$ cat src/rtl/mul_div_unit_if.sv
// Operand/result bundle between the register-file read ports, the
// mul/div engine and the HiLo write path.
interface mul_div_unit_if #(
   parameter int unsigned WIDTH = 32
);
   logic             Start;
   logic [1:0]       Op;
   logic [WIDTH-1:0] A;
   logic [WIDTH-1:0] B;
   logic             Flush;
   logic             Busy;
   logic             Done;
   logic [WIDTH-1:0] Hi;
   logic [WIDTH-1:0] Lo;
   logic             DivByZero;

   modport master (
      output Start, Op, A, B, Flush,
      input  Busy, Done, Hi, Lo, DivByZero
   );

   modport slave (
      input  Start, Op, A, B, Flush,
      output Busy, Done, Hi, Lo, DivByZero
   );
endinterface

$ cat src/rtl/mul_div_unit.sv
// Iterative one-bit-per-clock MULT/MULTU/DIV/DIVU engine on sign magnitudes;
// fixed WIDTH+1 cycle latency from accepted Start to the Done pulse.
module mul_div_unit #(
   parameter int unsigned WIDTH = 32
) (
   input logic            Clk,
   input logic            Reset,
   mul_div_unit_if.slave  bus
);
   localparam int unsigned CW = $clog2(WIDTH + 1);

   typedef enum logic [1:0] {S_IDLE, S_RUN, S_FIX} state_t;

   state_t             r_state, w_state_nxt;
   logic [CW-1:0]      r_cnt;
   logic               r_is_div, r_neg_lo, r_neg_hi, r_divz;
   logic               r_done, r_dz_out;
   logic [WIDTH-1:0]   r_b, r_a_orig, r_hi, r_lo;
   logic [2*WIDTH-1:0] r_acc;

   logic               w_sgn, w_neg_a, w_neg_b;
   logic [WIDTH-1:0]   w_abs_a, w_abs_b;
   logic [WIDTH:0]     w_sum, w_shl;
   logic [WIDTH+1:0]   w_diff;
   logic               w_ge;
   logic [2*WIDTH-1:0] w_mul_step, w_div_step, w_acc_neg;

   always_comb begin
      w_sgn   = ~bus.Op[0];
      w_neg_a = w_sgn & bus.A[WIDTH-1];
      w_neg_b = w_sgn & bus.B[WIDTH-1];
      w_abs_a = w_neg_a ? -bus.A : bus.A;
      w_abs_b = w_neg_b ? -bus.B : bus.B;
      // mult: {Hi,Lo} holds {partial, multiplier}; add then shift right
      w_sum      = {1'b0, r_acc[2*WIDTH-1:WIDTH]}
                 + {1'b0, (r_acc[0] ? r_b : {WIDTH{1'b0}})};
      w_mul_step = {w_sum, r_acc[WIDTH-1:1]};
      // div: {Hi,Lo} holds {remainder, dividend/quotient}; restoring step
      w_shl      = {r_acc[2*WIDTH-1:WIDTH], r_acc[WIDTH-1]};
      w_diff     = {1'b0, w_shl} - {2'b00, r_b};
      w_ge       = ~w_diff[WIDTH+1];
      w_div_step = {(w_ge ? w_diff[WIDTH-1:0] : w_shl[WIDTH-1:0]),
                    r_acc[WIDTH-2:0], w_ge};
      w_acc_neg  = -r_acc;
   end

   always_ff @(posedge Clk or negedge Reset) begin
      if (!Reset) r_state <= S_IDLE;
      else        r_state <= w_state_nxt;
   end

   always_comb begin
      w_state_nxt = r_state;
      case (r_state)
         S_IDLE:  if (bus.Start && !bus.Flush) w_state_nxt = S_RUN;
         S_RUN:   if (bus.Flush) w_state_nxt = S_IDLE;
                  else if (r_cnt == CW'(WIDTH - 1)) w_state_nxt = S_FIX;
         S_FIX:   w_state_nxt = S_IDLE;
         default: w_state_nxt = S_IDLE;
      endcase
   end

   always_ff @(posedge Clk or negedge Reset) begin
      if (!Reset) begin
         r_cnt    <= '0;
         r_is_div <= 1'b0;
         r_neg_lo <= 1'b0;
         r_neg_hi <= 1'b0;
         r_divz   <= 1'b0;
         r_done   <= 1'b0;
         r_dz_out <= 1'b0;
         r_b      <= '0;
         r_a_orig <= '0;
         r_hi     <= '0;
         r_lo     <= '0;
         r_acc    <= '0;
      end else begin
         r_done <= 1'b0;
         case (r_state)
            S_IDLE: if (bus.Start && !bus.Flush) begin
               r_is_div <= bus.Op[1];
               r_neg_lo <= w_neg_a ^ w_neg_b;
               r_neg_hi <= w_neg_a;
               r_divz   <= bus.Op[1] && (bus.B == '0);
               r_dz_out <= 1'b0;
               r_a_orig <= bus.A;
               r_cnt    <= '0;
               r_b      <= bus.Op[1] ? w_abs_b : w_abs_a;
               r_acc    <= {{WIDTH{1'b0}}, (bus.Op[1] ? w_abs_a : w_abs_b)};
            end
            S_RUN: if (!bus.Flush) begin
               r_acc <= r_is_div ? w_div_step : w_mul_step;
               r_cnt <= r_cnt + CW'(1);
            end
            S_FIX: if (!bus.Flush) begin
               r_done   <= 1'b1;
               r_dz_out <= r_divz;
               if (r_divz) begin
                  r_hi <= r_a_orig;
                  r_lo <= '1;
               end else if (r_is_div) begin
                  r_lo <= r_neg_lo ? w_acc_neg[WIDTH-1:0] : r_acc[WIDTH-1:0];
                  r_hi <= r_neg_hi ? -r_acc[2*WIDTH-1:WIDTH] : r_acc[2*WIDTH-1:WIDTH];
               end else begin
                  {r_hi, r_lo} <= r_neg_lo ? w_acc_neg : r_acc;
               end
            end
            default: ;
         endcase
      end
   end

   assign bus.Busy      = (r_state != S_IDLE);
   assign bus.Done      = r_done;
   assign bus.Hi        = r_hi;
   assign bus.Lo        = r_lo;
   assign bus.DivByZero = r_dz_out;
endmodule

$ cat src/flat_wrapper.sv
// flat-port wrapper written by rule: the top's interface ports become plain ports
module mul_div_unit_flat 
#(
   parameter int unsigned WIDTH = 32
)
  (Clk, Reset, bus_Start, bus_Op, bus_A, bus_B, bus_Flush, bus_Busy, bus_Done, bus_Hi, bus_Lo, bus_DivByZero);
  mul_div_unit_if #(.WIDTH(WIDTH)) bus_i ();
  input logic Clk;
  input logic Reset;
  input wire logic [$bits(bus_i.Start)-1:0] bus_Start;
  input wire logic [$bits(bus_i.Op)-1:0] bus_Op;
  input wire logic [$bits(bus_i.A)-1:0] bus_A;
  input wire logic [$bits(bus_i.B)-1:0] bus_B;
  input wire logic [$bits(bus_i.Flush)-1:0] bus_Flush;
  output wire logic [$bits(bus_i.Busy)-1:0] bus_Busy;
  output wire logic [$bits(bus_i.Done)-1:0] bus_Done;
  output wire logic [$bits(bus_i.Hi)-1:0] bus_Hi;
  output wire logic [$bits(bus_i.Lo)-1:0] bus_Lo;
  output wire logic [$bits(bus_i.DivByZero)-1:0] bus_DivByZero;
  assign bus_i.Start = bus_Start;
  assign bus_i.Op = bus_Op;
  assign bus_i.A = bus_A;
  assign bus_i.B = bus_B;
  assign bus_i.Flush = bus_Flush;
  assign bus_Busy = bus_i.Busy;
  assign bus_Done = bus_i.Done;
  assign bus_Hi = bus_i.Hi;
  assign bus_Lo = bus_i.Lo;
  assign bus_DivByZero = bus_i.DivByZero;
  mul_div_unit #(.WIDTH(WIDTH)) u_core (.Clk(Clk), .Reset(Reset), .bus(bus_i));
endmodule
$ cat config.mk
export PLATFORM = ihp-sg13g2
export DESIGN_NAME = mul_div_unit_flat
export DESIGN_NICKNAME = d
export VERILOG_FILES = /design/src/rtl/mul_div_unit_if.sv /design/src/rtl/mul_div_unit.sv /design/src/flat_wrapper.sv
export SDC_FILE = /design/constraint.sdc
export NUM_CORES = 1
export LEC_CHECK = 0
export BUFFER_PORTS_ARGS = -buffer_cell sg13g2_buf_4
export CORE_ASPECT_RATIO = 0.6
export CORE_MARGIN = 30
export CORE_UTILIZATION = 30
export CTS_CLUSTER_SIZE = 8
export DETAILED_ROUTE_END_ITERATION = 7
export GPL_TIMING_DRIVEN = 0
export PLACE_DENSITY = 0.41
export SYNTH_ARGS = -nofsm -noshare
export SYNTH_HDL_FRONTEND = slang
export SYNTH_SLANG_ARGS = --single-unit
$ cat constraint.sdc
create_clock -name Clk -period 5 [get_ports Clk]
set_input_delay 0.5 -clock Clk [delete_from_list [all_inputs] [get_ports Clk]]
set_output_delay 0.5 -clock Clk [all_outputs]
set_load 0.05 [all_outputs]
Yosys cells after proc, flatten, opt, wreduce, memory -nomap -nowiden
Cells that the tools add are included.

operators by class
  $lt $le $gt $ge = 0
  add/subtract/negate cells = 7
  multipliers = 0
  bitwise logic cells = 6
  reductions and logical operators = 13
  equal/unequal tests = 7
  shifts and indexed selects = 0
  muxes and demuxes = 29
  div/mod/pow operators = 0

operators by type and width
  kind                                                             number
  32-bit 2-to-1 mux                                                12
  64-bit 2-to-1 mux                                                4
  64-bit case mux with 2 select lines                              1
  32-bit negation                                                  3
  64-bit negation                                                  1
  33-bit by 32-bit subtractor with 34-bit output                   1
  32-bit by 32-bit adder with 33-bit output                        1
  32-bit logical NOT                                               1
  6-bit 2-to-1 mux                                                 2
  6-bit case mux with 2 select lines                               1
  6-bit by 1-bit adder with 6-bit output, second input constant    1
  6-bit by 5-bit == test with 1-bit output, second input constant  1
  2-bit 2-to-1 mux                                                 3
  2-bit AND reduction                                              3
  3-bit AND reduction                                              2
  2-bit nonzero test                                               3
  1-bit 2-to-1 mux                                                 4
  2-bit != test, second input constant                             2
  2-bit case mux with 2 select lines                               1
  3-bit by 2-bit != test with 1-bit output, second input constant  1
  1-bit NOT                                                        3
  1-bit bitwise AND                                                2
  2-bit by 1-bit == test with 1-bit output, second input constant  1
  2-bit == test, second input constant                             1
  6 further kinds                                                  7

storage, ports and cells
  register bits after elaboration = 206
  latch bits = 0
  bits in read-only memories = 0
  memories = 0
  memory bits (writable) = 0

Longest topological paths before layout
Gate-level depths: netlist (run 1).

  depth in word-level cells = 6
  gate-level depth with buffers = 20
  gate-level depth less buffers = 13

Worst setup path after synthesis (run 1)
Ideal clock, no wire load.

  kind = input to register
  start point = in bus_A[0]
  end point = reg u_core.r_acc[31]
  stages = 16
  data arrival time = 2.373 ns
  data required time = 4.861 ns
  library setup time = 0.139 ns
  slack = 2.488 ns
  buffers on the path = 3
  path through = buf_8 -> nor4_2 -> nand4_1 -> nor4_2 -> nand3_1 -> or3_1 -> buf_4 -> nor4_2 -> nand3b_1 -> buf_2 -> or4_1 -> nor2_2 -> o21ai_1 -> nor2_2 -> a21oi_1 -> a221oi_1

on the way
  word-level cells in the longest chain between the ends = 5

ends and longest elaborated chain
  item                                 RTL line            source
  start, declared                      flat_wrapper.sv:12  input wire logic [$bits(bus_i.A)-1:0] bus_A;
  32-bit negation                      mul_div_unit.sv:32  w_abs_a = w_neg_a ? -bus.A : bus.A;
  32-bit 2-to-1 mux                    mul_div_unit.sv:32
  32-bit 2-to-1 mux                    mul_div_unit.sv:89  r_acc <= {{WIDTH{1'b0}}, (bus.Op[1] ? w_abs_a : w_abs_b)};
  64-bit 2-to-1 mux                    mul_div_unit.sv:80  S_IDLE: if (bus.Start && !bus.Flush) begin
  64-bit case mux with 2 select lines  mul_div_unit.sv:79  case (r_state)
  end signal, assigned                 mul_div_unit.sv:89
  end signal, assigned                 mul_div_unit.sv:92  r_acc <= r_is_div ? w_div_step : w_mul_step;
  end, declared                        mul_div_unit.sv:19  logic [2*WIDTH-1:0] r_acc;

No other way between the ends. The select of a mux whose other input is x is not followed.
A chain may end at the register's enable or synchronous reset.

Final worst setup path (run 1)
  start point = reg u_core.r_acc[0]
  end point = reg u_core.r_acc[58]

on the way
  word-level cells in the longest chain between the ends = 5

ends and longest elaborated chain
  item                                       RTL line            source
  32-bit 2-to-1 mux                          mul_div_unit.sv:36  + {1'b0, (r_acc[0] ? r_b : {WIDTH{1'b0}})};
  32-bit by 32-bit adder with 33-bit output  mul_div_unit.sv:36
  64-bit 2-to-1 mux                          mul_div_unit.sv:92
  64-bit 2-to-1 mux                          mul_div_unit.sv:91  S_RUN: if (!bus.Flush) begin
  64-bit case mux with 2 select lines        mul_div_unit.sv:79

No other way between the ends. The select of a mux whose other input is x is not followed.

==> results.tsv, run 1 <==
stage	metric	value	unit
min_path	hold_path_class	flop to flop	
sta	worst_slew_pin_slew	526	ps
worst_setup_path	rrSetupSlack	740	ps
cts	htreeDepth	2	
cts	tritoncts.num_buffers	31	
grt	antenna_found_initial	1	
floorplan	ioPinCount	137	
cells_and_area	final_core_utilization	34.6	%
cells_and_area	num_antenna_cells	0	
floorplan	num_rows	66	
worst_setup_path	critPathSlowestCell	buf_1	
floorplan	core-area	104000	um^2
cells_and_area	stdcell_area	36100	um^2
detailed_routing	vias	18900	
grt	grt_pass1_wl	177	mm
sta	whs	288	ps
detailed_routing	drt_iter0_drc	1152	
worst_setup_path	cp-start-kind	flop	
synthesis	synthFlopType	dfrbpq_1	
cells_and_area	fin_nets	2884	
synthesis	yosysUniqueCellTypes	34	
detailed_routing	drt-metal2-wl	50.6	mm
grt	grt_pass1_vias	19600	
worst_setup_path	crit_required	5120	ps
sta	drv_fanout	0	
floorplan	taps	0	
detailed_routing	routedWlPerCell	46.2	um
status	status	complete, no violations	
worst_setup_path	arrival	4380	ps
synthesis	ys_seq_area_share	32.1	%
worst_setup_path	crit_path_max_fanout	8	
detailed_routing	drtAntennaViolNets	0	
sta	setup_violations	0	
floorplan	initial_core_util	30.2	%
sta	hold_viol_final	0	
placed_design	placed_area	34600	um^2
floorplan	fp.dieH	311	um
cts	postCtsSetupRepairBufs	0	
synthesis	yosysTopAreaCellShare	32.1	%
synthesis	synth_most_common_cell	nand2_1	
sta	relSlewSlack	79.0	%
sta	fmax	235	MHz
synthesis	ys_seq_elements	206	
detailed_routing	vias_per_cell	6.72	
sta	clock-skew-final	15.7	ps
detailed_routing	drcViolationCount	0	
detailed_routing	wl_metal4	3.14	mm
detailed_routing	dr.pass1.iters	4	
detailed_routing	wl_metal3	73.9	mm
grt	grt.total_usage	11.0	%
cts	cts_resized	0	
synthesis	synth_nets	2543	
worst_setup_path	cpMostUsedCell	buf_1	
worst_setup_path	crit_chain	buf_4 > buf_1 > buf_1 > buf_1 > buf_1 > buf_1 > buf_1 > buf_1 > buf_1 > buf_1 > buf_1 > buf_1 > nand2_1 > xor2_1 > a22oi_1 > nand4_1	
power	p_leak	4390	nW
flow_run	cap_violations	0	
sta	final_max_slew_viol_count	0	
cts	root_buffer	buf_16	
synthesis	yosysTopAreaCell	dfrbpq_1	
sta	setup_ws	741	ps
placed_design	dp.cells	2781	
placed_design	gp_congestion	0.538	
synthesis	synth.area.top_cells	dfrbpq_1, o21ai_1, xnor2_1	
cells_and_area	drive_gt1_share	7.57	%
cts	clkSlewWorstSetupHoldPaths	30	ps
sta	finalCritPeriodShare	85.2	%
worst_setup_path	critPathCaptureType	flop	
cts	insertion_delay	270	ps
cts	cts_tree	built	
synthesis	syn_area_per_cell	12.7	um^2
cells_and_area	fillCellCount	7073	
floorplan	die-area	149000	um^2
cells_and_area	final_cells	2815	
synthesis	syn_inst	2473	
cts	hold_buffers	0	
placed_design	port_buffers	116	
floorplan	fp.dieW	478	um
worst_setup_path	critPathMaxStageDelay	420	ps
synthesis	syn_area	31500	um^2
power	power_density	225	nW/um^2
synthesis	ys_top_cells_by_count	nand2_1, o21ai_1, buf_1	
cells_and_area	syn2layout_area_growth	14.6	%
power	ir_drop	9670	uV
detailed_routing	routed_wl	130	mm
sta	period_needed	4260	ps
placed_design	dp_hpwl	110	mm
grt	overflow	0	
cts	cts_buffer_depth	3	
power	power	8.12	mW
sta	tns	0	ps
placed_design	place_ws	830	ps
sta	rsz0062_at_grt	no	
worst_setup_path	path_class	flop to flop	
cts	cts_num_sinks	206	
grt	grt_start_max_net_pins	9	
synthesis	ys_warn_count	1	
-- report_power, final --
group,switching (mW),internal (mW)
Combinational,2.67,1.27
Sequential,0.0663,2.58
Clock,0.572,0.962
Total,3.31,4.81
-- metal layers --
layer,vias up,GRT usage [%],part of all wire (%)
Metal1,9175,-,-
Metal2,9109,19.6,39
Metal3,552,23.1,57
Metal4,70,0.111,2.4
Metal5,-,0.547,1.8
-- final timing paths --
check                                endpoint  cells past startpoint          startpoint
setup / recovery             u_core.r_acc[58]                     16     u_core.r_acc[0]
hold / removal             u_core.r_a_orig[5]                      2  u_core.r_a_orig[5]
setup reg to reg             u_core.r_acc[58]                     16     u_core.r_acc[0]
hold reg to reg            u_core.r_a_orig[5]                      2  u_core.r_a_orig[5]
max in group asynchronous    u_core.r_acc[49]                      6               Reset
min in group asynchronous     u_core.r_acc[5]                      3               Reset
-- flip-flops by register name (all words and copies together) (netlist names) --
signal	count
u_core.bus.DivByZero	1
u_core.bus.Done	1
u_core.bus.Hi	32
u_core.bus.Lo	32
u_core.r_a_orig	32
u_core.r_acc	64
u_core.r_b	32
u_core.r_cnt	6
u_core.r_divz	1
u_core.r_is_div	1
u_core.r_neg_hi	1
u_core.r_neg_lo	1
u_core.r_state	2
-- critical path: cells and delay by family, from the launching register on --
kind            cells  cell delay (ps)
simple gates        2              280
flops               1              170
compound gates      1              100
xor+xnor            1              140
buf+inv            12             3430
-- cells by family (layout without fill, tap and decap cells) --
group	after synthesis	count (layout)	synth area share [%]
buffers and inverters	440	782	9.90
flip-flops	206	206	32.1
multiplexers	57	57	3.29
AND/OR/NAND/NOR	918	918	25.0
AO/OA/AOI/OAI	639	639	20.0
XOR/XNOR	213	213	9.82
-- cells in the final DEF (no fill, tap or decap), types with 73 or more instances in the layout --
cell type / count
nand3_1: 85
a22oi_1: 91
xnor2_1: 146
a21oi_1: 204
inv_1: 137
dfrbpq_1: 206
nand2_1: 280
nor2_1: 213
o21ai_1: 271
buf_4: 126
buf_1: 447
nor3_1: 73
-- layout make-up --
| cell class | count | area [um^2] | share of cell area (%) |
|---|---|---|---|
| multi-input cells | 1827 | 18300 | 50.7 |
| flip-flops and latches | 206 | 10100 | 28.0 |
| repair buffers | 308 | 3080 | 8.53 |
| plain buffers | 303 | 2370 | 6.57 |
| clock buffers | 33 | 1500 | 4.15 |
| inverters | 137 | 746 | 2.07 |
| clock inverters | 1 | 7.26 | 0.0201 |
No activity file was read; power rests on OpenSTA's default activity.
==> run 2, diff against run 1 <==
--- a/config.mk
+++ b/config.mk
@@ -6,13 +6,14 @@
 export NUM_CORES = 1
 export LEC_CHECK = 0
 export BUFFER_PORTS_ARGS = -buffer_cell sg13g2_buf_4
-export CORE_ASPECT_RATIO = 0.6
+export CORE_ASPECT_RATIO = 1.4
 export CORE_MARGIN = 30
 export CORE_UTILIZATION = 30
 export CTS_CLUSTER_SIZE = 8
 export DETAILED_ROUTE_END_ITERATION = 7
 export GPL_TIMING_DRIVEN = 0
 export PLACE_DENSITY = 0.41
+export RECOVER_POWER = 25
 export SYNTH_ARGS = -nofsm -noshare
 export SYNTH_HDL_FRONTEND = slang
 export SYNTH_SLANG_ARGS = --single-unit
==> results.tsv, run 2 (synthesis gave the netlist of run 1 again) <==
stage	metric	value	unit	change
worst_setup_path	critPathCapture	u_core.r_acc[62]		was u_core.r_acc[58]
sta	tns	0	ps	unchanged
power	power	7.97	mW	was 8.12 mW
worst_setup_path	crit_path_max_fanout	8		unchanged
cts	clkSlewWorstSetupHoldPaths	30	ps	about the same
cells_and_area	multi_input_area	18300	um^2	unchanged
cells_and_area	largest-register	u_core.r_acc		unchanged
worst_setup_path	startpoint	u_core.r_acc[0]		unchanged
worst_setup_path	worstReg2RegEnd	u_core.r_acc[62]		was u_core.r_acc[58]
min_path	hold_path_class	flop to flop		unchanged
power	p_int	4.81	mW	about the same
placed_design	placed_area	34600	um^2	about the same
cells_and_area	syn2layout_area_growth	13.0	%	was 14.6%
cts	cts_buffer_depth	3		unchanged
grt	grt_pass1_wl	176	mm	was 177 mm
placed_design	dp_hpwl	110	mm	about the same
grt	grt.total_usage	11.2	%	was 11.0%
power	ir_drop	4060	uV	was 9670 uV
detailed_routing	drt_iter0_drc	1878		was 1,152
worst_setup_path	critPathCaptureType	flop		unchanged
detailed_routing	drt-metal2-wl	64.5	mm	was 50.6 mm
cells_and_area	fin_nets	2883		was 2,884
cells_and_area	final_common_cell	buf_1		unchanged
worst_setup_path	arrival	4080	ps	was 4380 ps
detailed_routing	wl_metal3	50.3	mm	was 73.9 mm
grt	grt_pass1_vias	19000		was 19.6k
floorplan	die-area	148000	um^2	was 149,000 um^2
cells_and_area	seq_area	10100	um^2	unchanged
floorplan	taps	0		unchanged
flow_run	cap_violations	0		unchanged
status	status	complete, no violations		unchanged
detailed_routing	drcViolationCount	0		unchanged
detailed_routing	vias	19900		was 18.9k
detailed_routing	routedWlPerCell	46.1	um	was 46.2 um
cells_and_area	fillCellCount	7129		was 7,073
placed_design	dp.cells	2780		was 2,781
worst_setup_path	reg2reg_from	u_core.r_acc[0]		unchanged
cts	htreeDepth	2		unchanged
cts	root_buffer	buf_16		unchanged
floorplan	initial_core_util	30.2	%	about the same
worst_setup_path	rrSetupSlack	1060	ps	was 740 ps
worst_setup_path	path_class	flop to flop		unchanged
power	power_switching	3.16	mW	was 3.31 mW
worst_setup_path	r2r_cells	15		was 16
power	switching_share	39.6	%	was 40.7%
power	combinationalPowerShare	47.6	%	was 48.5%
floorplan	fp.dieH	443	um	was 311 um
detailed_routing	routed_wl	130	mm	about the same
sta	setup_violations	0		unchanged
cts	postCtsSetupRepairBufs	0		unchanged
sta	relSlewSlack	81.0	%	was 79.0%
cts	hold_buffers	0		unchanged
power	p_leak	4410	nW	was 4390 nW
sta	drv_fanout	0		unchanged
sta	finalCritPeriodShare	78.9	%	was 85.2%
sta	rsz0062_at_grt	no		unchanged
sta	final_max_slew_viol_count	0		unchanged
placed_design	port_buffers	116		unchanged
detailed_routing	vias_per_cell	7.09		was 6.72
power	power_density	224	nW/um^2	was 225 nW/um^2
cells_and_area	final_cells	2814		was 2,815
placed_design	gp_congestion	0.549		was 0.538
cts	cts_num_sinks	206		unchanged
power	pwr-share-seq	33.2	%	was 32.6%
sta	fmax	254	MHz	was 235 MHz
detailed_routing	wl_metal4	14.7	mm	was 3.14 mm
cells_and_area	largest_reg_flops	64		unchanged
detailed_routing	highest_layer	Metal5		unchanged
grt	overflow	0		unchanged
cells_and_area	final_cell_mix	buf_1, nand2_1, o21ai_1, nor2_1, dfrbpq_1		unchanged
grt	antenna_found_initial	3		was 1
floorplan	ioPinCount	137		unchanged
cells_and_area	drive_gt1_share	5.19	%	was 7.57%
cells_and_area	num_antenna_cells	0		unchanged
sta	clock-skew-final	10.1	ps	was 15.7 ps
cells_and_area	stdcell_area	35600	um^2	was 36,100 um^2
floorplan	num_rows	101		was 66
cts	cts_tree	built		unchanged
sta	period_needed	3940	ps	was 4260 ps
detailed_routing	drtAntennaViolNets	0		unchanged
power	clkPwrFrac	19.2	%	was 18.9%
floorplan	core-area	104000	um^2	about the same
cts	insertion_delay	270	ps	about the same
floorplan	fp.dieW	334	um	was 478 um
cts	cts_resized	0		unchanged
grt	grt_start_max_net_pins	9		unchanged
sta	worst_slew_pin_slew	476	ps	was 526 ps
sta	hold_viol_final	0		unchanged
worst_setup_path	crit_required	5130	ps	was 5120 ps
cts	tritoncts.num_buffers	31		unchanged
worst_setup_path	cp-start-kind	flop		unchanged
detailed_routing	dr.pass1.iters	5		was 4
## run 2: worst max-delay path, stage by stage (launching register included)
cell      delay (ps)
dfrbpq_1         170
buf_4            110
buf_1            270
buf_1            210
buf_1            330
buf_1            180
buf_1            290
buf_1            200
buf_1            290
buf_1            270
buf_1            400
buf_1            270
buf_1            400
a22oi_1          190
xnor2_1          130
o21ai_1           80
## run 2: how the worst min path moves through the flow
stage,startpoint,slack (ps),cells after the start,to
final,u_core.bus.Hi[16],280,2,u_core.bus.Hi[16]
after global routing,u_core.bus.Hi[16],290,2,u_core.bus.Hi[16]
after detailed placement,u_core.bus.Hi[16],280,2,u_core.bus.Hi[16]
after global placement,u_core.r_neg_hi,280,2,u_core.r_neg_hi
after floorplan,u_core.r_a_orig[16],260,2,u_core.r_a_orig[16]
after CTS,u_core.bus.Hi[16],290,2,u_core.bus.Hi[16]
## run 2: power groups by stage
stage                     clock (mW)  sequential, mW  combinational [mW]
after global placement             0            2.67                3.52
after floorplan                    0            2.64                2.39
after CTS                       1.54            2.65                3.77
final                           1.53            2.65                3.79
after global routing            1.60            2.66                4.15
after detailed placement           0            2.66                3.75
## run 2: through the flow
stage | util, % | hold WS, ps | worst slack [ps]
3_5_place_dp | 33.1 | 278 | 994
3_3_place_gp | 31.8 | 277 | 1830
6_report | 34.1 | 279 | 1060
4_1_cts | 34.6 | 286 | 993
2_1_floorplan | - | 260 | 2490
5_1_grt | 34.1 | 293 | 772
## run 2: metal layers
layer | GRT usage (%) | vias up
Metal2 | 28.5 | 9682
Metal4 | 2.27 | 12
Metal3 | 15.5 | 1059
Metal5 | 0.0436 | -
Metal1 | - | 9186
## run 2: final cells by class
class,instances,area share (%)
Multi-Input combinational cell,1827,51.4
Sequential cell,206,28.4
Timing Repair Buffer,307,7.28
Buffer,303,6.66
Clock buffer,33,4.21
Inverter,137,2.10
Clock inverter,1,0.0204
==> run 3, diff against run 2 <==
--- a/config.mk
+++ b/config.mk
@@ -12,7 +12,7 @@
 export CTS_CLUSTER_SIZE = 8
 export DETAILED_ROUTE_END_ITERATION = 7
 export GPL_TIMING_DRIVEN = 0
-export PLACE_DENSITY = 0.41
+export PLACE_DENSITY = 0.43
 export RECOVER_POWER = 25
 export SYNTH_ARGS = -nofsm -noshare
 export SYNTH_HDL_FRONTEND = slang
==> constraint.sdc (replaced) <==
create_clock -name Clk -period 3.29 [get_ports Clk]
set_input_delay 0.329 -clock Clk [delete_from_list [all_inputs] [get_ports Clk]]
set_output_delay 0.329 -clock Clk [all_outputs]
set_load 0.05 [all_outputs]
==> results.tsv, run 3 (synthesis gave the netlist of run 1 again) <==
stage	metric	value	unit	change
status	status	complete, no violations		unchanged
worst_setup_path	path_class	flop to flop		unchanged
cts	root_buffer	buf_16		unchanged
grt	grt_pass1_vias	18600		was 19.0k
sta	relSlewSlack	78.7	%	was 81.0%
sta	finalCritPeriodShare	94.4	%	was 78.9%
power	ir_drop	9850	uV	was 4060 uV
cells_and_area	syn2layout_area_growth	13.5	%	was 13.0%
floorplan	ioPinCount	137		unchanged
sta	setup_ws	186	ps	was 1060 ps
cts	clkSlewWorstSetupHoldPaths	30	ps	about the same
cts	insertion_delay	270	ps	about the same
sta	hold_viol_final	0		unchanged
grt	grt_start_max_net_pins	9		unchanged
sta	worst_slew_pin_slew	535	ps	was 476 ps
floorplan	initial_core_util	30.2	%	unchanged
floorplan	taps	0		unchanged
floorplan	num_rows	101		unchanged
cells_and_area	largest_reg_flops	64		unchanged
worst_setup_path	crit_required	3410	ps	was 5130 ps
min_path	hold_path_class	input port to flop		was flop to flop
cts	tritoncts.num_buffers	31		unchanged
worst_setup_path	crit_path_max_fanout	8		unchanged
grt	overflow	0		unchanged
floorplan	core-area	104000	um^2	unchanged
worst_setup_path	critPathCaptureType	flop		unchanged
floorplan	fp.dieH	443	um	unchanged
power	power_density	340	nW/um^2	was 224 nW/um^2
floorplan	die-area	148000	um^2	unchanged
detailed_routing	drtAntennaViolNets	0		unchanged
placed_design	gp_congestion	0.520		was 0.549
worst_setup_path	arrival	3230	ps	was 4080 ps
worst_setup_path	r2r_cells	21		was 15
floorplan	fp.dieW	334	um	unchanged
sta	setup_violations	0		unchanged
placed_design	dp_hpwl	106	mm	was 110 mm
worst_setup_path	crit_chain	buf_4 > buf_4 > or4_1 > buf_2 > or4_1 > nor4_2 > nand4_1 > buf_2 > nor4_2 > nand4_1 > buf_2 > o21ai_1 > buf_4 > buf_2 > o21ai_1 > buf_4 > a21oi_2 > xnor2_1 > nor2_1 > a21oi_1 > o21ai_1		was buf_4 > buf_1 > buf_1 > buf_1 > buf_1 > buf_1 > buf_1 > buf_1 > buf_1 > buf_1 > buf_1 > buf_1 > a22oi_1 > xnor2_1 > o21ai_1
detailed_routing	vias_per_cell	7.04		was 7.09
cells_and_area	stdcell_area	35700	um^2	was 35,600 um^2
grt	antenna_found_initial	3		unchanged
detailed_routing	drt_iter0_drc	1780		was 1,878
detailed_routing	routedWlPerCell	44.6	um	was 46.1 um
placed_design	place_ws	-817	ps	was 994 ps
sta	whs	280	ps	was 279 ps
cts	cts_tree	built		unchanged
sta	period_needed	3100	ps	was 3940 ps
worst_setup_path	cp-start-kind	flop		unchanged
cells_and_area	final_common_cell	buf_1		unchanged
placed_design	port_buffers	116		unchanged
cts	cts_num_sinks	206		unchanged
sta	clock-skew-final	21.5	ps	was 10.1 ps
min_path	whs_path_depth	2		unchanged
power	p_leak	4410	nW	about the same
cells_and_area	final_core_utilization	34.3	%	was 34.1%
flow_run	cap_violations	0		unchanged
cells_and_area	fin_nets	2894		was 2,883
sta	final_max_slew_viol_count	0		unchanged
detailed_routing	dr.pass1.iters	5		unchanged
grt	grt_pass1_wl	170	mm	was 176 mm
worst_setup_path	critPathSlowestCell	or4_1		was buf_1
placed_design	placed_area	34600	um^2	about the same
detailed_routing	routed_wl	126	mm	was 130 mm
cells_and_area	largest-register	u_core.r_acc		unchanged
cells_and_area	num_antenna_cells	0		unchanged
detailed_routing	vias	19900		about the same
cts	htreeDepth	2		unchanged
grt	grt.total_usage	10.8	%	was 11.2%
sta	fmax	322	MHz	was 254 MHz
cts	cts_buffer_depth	3		unchanged
cells_and_area	final_cell_mix	buf_1, nand2_1, o21ai_1, nor2_1, dfrbpq_1		unchanged
sta	drv_fanout	0		unchanged
worst_setup_path	critPathMaxStageDelay	230	ps	was 400 ps
cells_and_area	drive_gt1_share	6.02	%	was 5.19%
detailed_routing	drcViolationCount	0		unchanged
-- run 3: final timing paths --
kind                                         from                  to  slack (ps)
worst min-delay path                     bus_A[1]  u_core.r_a_orig[1]         280
max in group asynchronous                   Reset  u_core.r_a_orig[4]        1650
min in group asynchronous                   Reset     u_core.r_cnt[4]         850
worst min register to register  u_core.bus.Hi[31]   u_core.bus.Hi[31]         280
worst max register to register    u_core.r_acc[0]   u_core.bus.Hi[17]         190
worst max-delay path              u_core.r_acc[0]   u_core.bus.Hi[17]         190
-- run 3: final cells by class --
class                   count  area (um^2)
fillers                  7047        68500
multi-input cells        1827        18300
flip-flops and latches    206        10100
repair buffers            318         2730
plain buffers             303         2370
clock buffers              33         1500
inverters                 137          746
clock inverters             1         7.26
-- run 3: timing repair --
| action | CTS | global route |
|---|---|---|
| setup endpoints to repair | 33 | 46 |
| hold buffers | 0 | 0 |
| resized for setup | 12 | 13 |
| setup buffers | 0 | 10 |
| pin swaps | 3 | 7 |
-- run 3: stage by stage --
step,setup TNS [ps],instances,power (mW)
6_report,0,2825,12.2
5_1_grt,-1.79,2825,12.8
4_1_cts,0,2815,12.1
3_5_place_dp,-8400,2781,9.74
3_3_place_gp,0,2589,9.42
2_1_floorplan,0,2473,7.63
-- run 3: metal layers --
| layer | GRT usage, % | vias up | share of wire (%) | wire length [um] |
|---|---|---|---|---|
| Metal3 | 14.5 | 1108 | 38 | 48000 |
| Metal2 | 28.6 | 9547 | 51 | 64200 |
| Metal5 | 0 | - | 0.25 | 312 |
| Metal4 | 1.67 | 32 | 11 | 13500 |
| Metal1 | - | 9193 | - | - |
-- run 3: worst max-delay path, delay by kind of cell, from the launching register on --
kind                   cells  cell delay (ps)
AND/OR/NAND/NOR            7             1160
buffers and inverters      8             1000
AO/OA/AOI/OAI              5              490
flip-flops                 1              170
XOR/XNOR                   1              120
-- run 3: report_power, final --
part | internal, mW | switching [mW] | total [mW]
logic | 1.97 | 3.84 | 5.81
registers | 3.92 | 0.108 | 4.03
clock network | 1.46 | 0.862 | 2.33
total | 7.35 | 4.81 | 12.2
